`src/rtl/dvi_palette_ctrl.sv`:
```
// Palette RAM write sequencer: queued host updates and hardware range fills,
// both committed only while the commit window (vblank or immediate) is open.
module dvi_palette_ctrl #(
  parameter int W_ADDR     = 8,
  parameter int W_DATA     = 24,
  parameter int FIFO_DEPTH = 4
) (
  input  logic                          clk,
  input  logic                          rst_n,
  input  logic                          vblank,
  input  logic                          immediate,
  input  logic                          upd_valid,
  output logic                          upd_ready,
  input  logic [W_ADDR-1:0]             upd_addr,
  input  logic [W_DATA-1:0]             upd_data,
  input  logic                          fill_start,
  input  logic [W_ADDR-1:0]             fill_first,
  input  logic [W_ADDR-1:0]             fill_last,
  input  logic [W_DATA-1:0]             fill_data,
  output logic                          fill_busy,
  output logic [$clog2(FIFO_DEPTH):0]   fifo_level,
  output logic                          pal_wen,
  output logic [W_ADDR-1:0]             pal_waddr,
  output logic [W_DATA-1:0]             pal_wdata
);

  localparam int W_PTR = $clog2(FIFO_DEPTH);
  localparam int W_LVL = W_PTR + 1;
  localparam int W_ENT = W_ADDR + W_DATA;

  typedef enum logic [1:0] {IDLE, FILL_WAIT, FILL} state_t;

  state_t                state_reg, state_next;
  logic [W_ENT-1:0]      fifo_mem [FIFO_DEPTH];
  logic [W_PTR-1:0]      wr_ptr_reg, rd_ptr_reg;
  logic [W_LVL-1:0]      level_reg;
  logic [W_ADDR-1:0]     fill_cur_reg, fill_last_reg;
  logic [W_DATA-1:0]     fill_data_reg;
  logic                  pal_wen_reg;
  logic [W_ADDR-1:0]     pal_waddr_reg;
  logic [W_DATA-1:0]     pal_wdata_reg;

  logic win, fifo_empty, push, pop, fill_issue, fill_accept;

  always_comb begin
    win         = vblank | immediate;
    fifo_empty  = (level_reg == '0);
    fill_busy   = (state_reg != IDLE);
    upd_ready   = (level_reg != W_LVL'(FIFO_DEPTH)) && !fill_busy;
    push        = upd_valid && upd_ready;
    // The FIFO may drain in IDLE and FILL_WAIT; during FILL it is empty by construction.
    pop         = win && !fifo_empty && (state_reg != FILL);
    fill_issue  = win && (state_reg == FILL);
    fill_accept = fill_start && (state_reg == IDLE);
  end

  always_comb begin
    state_next = state_reg;
    case (state_reg)
      IDLE:      if (fill_accept) state_next = FILL_WAIT;
      FILL_WAIT: if (fifo_empty && win) state_next = FILL;
      FILL:      if (fill_issue && (fill_cur_reg == fill_last_reg)) state_next = IDLE;
      default:   state_next = IDLE;
    endcase
  end

  always_ff @(posedge clk) begin
    if (!rst_n) begin
      state_reg  <= IDLE;
      wr_ptr_reg <= '0;
      rd_ptr_reg <= '0;
      level_reg  <= '0;
    end else begin
      state_reg <= state_next;
      if (push) wr_ptr_reg <= wr_ptr_reg + W_PTR'(1);
      if (pop)  rd_ptr_reg <= rd_ptr_reg + W_PTR'(1);
      case ({push, pop})
        2'b10:   level_reg <= level_reg + W_LVL'(1);
        2'b01:   level_reg <= level_reg - W_LVL'(1);
        default: level_reg <= level_reg;
      endcase
    end
  end

  // Queue storage carries no reset so it can map onto distributed/block RAM.
  always_ff @(posedge clk) begin
    if (push) fifo_mem[wr_ptr_reg] <= {upd_addr, upd_data};
  end

  always_ff @(posedge clk) begin
    if (!rst_n) begin
      fill_cur_reg  <= '0;
      fill_last_reg <= '0;
      fill_data_reg <= '0;
    end else if (fill_accept) begin
      fill_cur_reg  <= fill_first;
      fill_last_reg <= fill_last;
      fill_data_reg <= fill_data;
    end else if (fill_issue) begin
      fill_cur_reg  <= fill_cur_reg + W_ADDR'(1);
    end
  end

  // Registered write port; address/data hold when nothing is issued.
  always_ff @(posedge clk) begin
    if (!rst_n) begin
      pal_wen_reg   <= 1'b0;
      pal_waddr_reg <= '0;
      pal_wdata_reg <= '0;
    end else begin
      pal_wen_reg <= pop | fill_issue;
      if (pop) begin
        {pal_waddr_reg, pal_wdata_reg} <= fifo_mem[rd_ptr_reg];
      end else if (fill_issue) begin
        pal_waddr_reg <= fill_cur_reg;
        pal_wdata_reg <= fill_data_reg;
      end
    end
  end

  assign fifo_level = level_reg;
  assign pal_wen    = pal_wen_reg;
  assign pal_waddr  = pal_waddr_reg;
  assign pal_wdata  = pal_wdata_reg;

endmodule

```
`config.mk`:
```
export PLATFORM = ihp-sg13g2
export DESIGN_NAME = dvi_palette_ctrl
export DESIGN_NICKNAME = d
export VERILOG_FILES = /design/src/rtl/dvi_palette_ctrl.sv
export SDC_FILE = /design/constraint.sdc
export NUM_CORES = 1
export LEC_CHECK = 0
export ABC_AREA = 0
export BUFFER_PORTS_ARGS = -buffer_cell sg13g2_buf_2
export CAP_MARGIN = 20
export CORE_MARGIN = 25
export CORE_UTILIZATION = 40
export DETAILED_ROUTE_END_ITERATION = 10
export PLACE_DENSITY = 0.61
export SLEW_MARGIN = 0
export SYNTH_ARGS = -nofsm -noshare
export SYNTH_HDL_FRONTEND = slang
export SYNTH_SLANG_ARGS = --single-unit
```
`constraint.sdc`:
```
create_clock -name clk -period 2.05 [get_ports clk]
set_input_delay 0.3075 -clock clk [delete_from_list [all_inputs] [get_ports clk]]
set_output_delay 0.3075 -clock clk [all_outputs]
set_load 0.02 [all_outputs]
```
==> flow_summary.yaml <==
place:
  instance_count_after_placement_with_tap_cells_included: 1105
  place.port_buffers: 115
  placed_cell_area_um2: 20090
  hpwl_um: 26370
  place_congestion: 0.5008
grt:
  grt_start_max_net_pins: 9
  grt_antenna_before_repair: 0
  grt-ovfl-total: 0
  grt_first_pass_wirelength_um: 51080
  groute.usage.overall_pct: 6.444
  first_global_vias: 7007
die:
  dieArea_um2: 67670
  well_tap_count: 0
  die_width_um: 260.1
  placeableCoreArea_um2: 43510
  dieHeight_um: 260.1
  start_util_pct: 40.60
  design.portCount: 116
  fp-row-count: 55
clocking:
  number_of_post_cts_setup_repair_buffers: 0
  clock_latency_ns: 0.30
  cts_inserted_buffers: 32
  clk_path_buf_depth: 3
  numClockSinks: 212
  tritoncts: "done"
  cts-hold-fix-buffers: 0
  cts.root.buffer_cell: "sg13g2_buf_8"
  htree_num_levels: 2
  post_cts.resized_instances: 0
  clock_pin_transition_on_the_worst_setup_and_hold_timing_paths_ns: 0.03
timing:
  drv_fanout: 0
  final_worst_path_period_need_ns: 1.658
  hold-worst-slack_ns: 0.1766
  maxSlewHeadroom_pct: 77.85
  fin_tns_setup_ns: 0
  setup_viol_count_final: 0
  unrepaired_setup_endpoints_after_global_routing: "false"
  clock.fmax_ghz: 0.6031
  report.final.slew_viol_count: 0
  timing_hold_violations_final: 0
  min_period_over_period_pct: 80.88
  finalClockSkew_ns: 0.009680
  max_slew.worst_pin.slew_ns: 0.5553
worst_setup_path:
  critPathRequiredTime_ns: 2.23
  path_common_cell: "sg13g2_nor2_2"
  critical_path_peak_fanout: 8
  worstPathArrival_ns: 1.84
  r2r_setup_slack_ns: 0.39
  rr_endpoint: "fifo_mem[1][0]"
  worst_r2r_startpoint: "state_reg[0]"
  worst_path_dominant_cell_family: "simple AND/OR/NAND/NOR gates"
  worstRegToRegCells: 6
  crit_path_start_kind: "flip-flop"
  end_kind: "flip-flop"
  critical_path_depth: 6
  crit_slowest_cell: "sg13g2_nand3b_1"
  timing.critical_path.buf_inv: 1
  worstPathCellList: "nor2_2, nand2_2, nor2_2, nand3b_1, buf_1, mux2_1"
  worst_path_largest_cell_delay_ns: 0.43
  start_to_end_type_of_the_worst_setup_path: "flip-flop to flip-flop"
detailed_routing:
  drtIter0Drc: 234
  metal4_length_um: 173
  final_antenna_net_count: 0
  drc: 0
  drt-metal2-wl_um: 18070
  routed_wire_length_per_instance_um: 29.49
  route.metal3.wl_um: 15330
  viasPerCell: 5.618
  totalWireLength_um: 33590
  drt_first_pass_iters: 4
  route.vias.total: 6399
logic_synthesis:
  synth.ff_latch_count: 212
  synth_warnings: 1
  synth_top_area_share_pct: 58.80
  synth_xor_xnor_area_share_pct: 1.479
  post-synth-top-area-cell: "sg13g2_dfrbpq_1"
  yosysUniqueCellTypes: 32
  synth_seq_area_share_pct: 58.80
  syn_area_per_cell_um2: 23.06
  synth-compound-area-share_pct: 8.002
  synth_top_cells_by_area: "sg13g2_dfrbpq_1 (59%), sg13g2_mux2_1 (13%), sg13g2_mux4_1 (6.9%), sg13g2_a21oi_1 (5.4%), sg13g2_nand2_1 (2.9%)"
  largest_family_of_logic_cells_by_synthesized_area: "multiplexers"
  synth.mux.area_fraction_pct: 20.15
  syn-cell-area_um2: 17660
  yosys.area_share.simple_pct: 7.119
  postSynthCellCount: 766
finish:
  layout-drive-gt1-share_pct: 14.49
  final_standard_cell_area_without_fillers_um2: 21480
  n_antenna_cell: 0
  area_delta_synth_final_pct: 21.63
  layout.nets: 1217
  multiInputGateArea_um2: 6492
  sequential_cell_area_um2: 10390
  num-fill-cells: 2420
  fin_cells: 1139
  layout_common_cells: "sg13g2_dfrbpq_1 (212), sg13g2_tiehi (212), sg13g2_mux2_1 (129)"
  largest_register_ff_count: 128
min_path:
  timing.hold.worst.start: "fill_last[3]"
  min-delay-path-class: "primary input to flip-flop"
  whs_path_depth: 3
  holdPathEnd: "fill_last_reg[3]"
power_and_ir_drop:
  vdd_drop_max_uv: 4620
  power_density_nw_per_um2: 692.7
  leakage_power_of_the_design_nw: 1506
job:
  cap_violations: 0
status:
  outcome: "complete, no violations"
-- Yosys cell counts, drive strengths merged --
cell	number
or3	1
nand4	3
dfrbpq	212
nor2b	1
nand2	71
buf	67
nor4	3
o21ai	45
nand3b	3
nand2b	1
xor2	5
and3	1
mux2	129
nor2	12
xnor2	13
a21o	3
and2	3
a221oi	1
mux4	32
inv	5
tiehi	1
nand3	39
nor3	8
or2	2
a21oi	105
-- metrics by stage --
step	utilization [%]	power (W)	worst slack [ns]
after floorplan	-	0.01059	0.8304
after global placement	46.16	0.01159	0.3753
after detailed placement	46.16	0.01165	0.3484
after CTS	49.38	0.01499	0.3317
after global routing	49.38	0.01551	0.1997
final	49.38	0.01488	0.3919
-- metal layers --
layer	up-vias	share of wire, %	global-route usage [%]
Metal4	2	0.52	0
Metal5	-	0.042	0
Metal2	2871	54	15.55
Metal1	3481	-	-
Metal3	45	46	10.70
-- cell families after synthesis --
group	Yosys count
flip-flops	212
multiplexers	161
AO/OA/AOI/OAI	154
AND/OR/NAND/NOR	148
buffers and inverters	72
XOR/XNOR	18
other	1
-- area by class of cell --
cell class / instances / share of cell area (%)
Inverter: 5 / 0.1267
Tie cell: 212 / 7.162
Timing Repair Buffer: 195 / 7.643
Clock buffer: 33 / 6.461
Sequential cell: 212 / 48.34
Multi-Input combinational cell: 481 / 30.22
Clock inverter: 1 / 0.05067
-- how the worst max path moves through the flow --
stage,from,end,slack [ns]
CTS,state_reg[0],fifo_mem[1][27],0.33
finish,state_reg[0],fifo_mem[1][0],0.39
global route,state_reg[0],fifo_mem[1][31],0.20
floorplan,state_reg[0],fifo_mem[0][10],0.83
detailed placement,vblank,pal_wdata[18],0.35
global placement,vblank,pal_wdata[14],0.38
-- tightest hold or removal path, delay by kind of cell --
kind / cells / cell delay [ns]
buffers and inverters: 1 / 0.06
AO/OA/AOI/OAI: 1 / 0.05
AND/OR/NAND/NOR: 1 / 0.03
-- where the power goes --
part           internal [W]  total (W)  switching (W)
Clock               0.00216    0.00334        0.00118
Combinational       0.00170    0.00325        0.00154
Sequential          0.00770    0.00829       0.000588
Power figures use the tool's default switching activity.
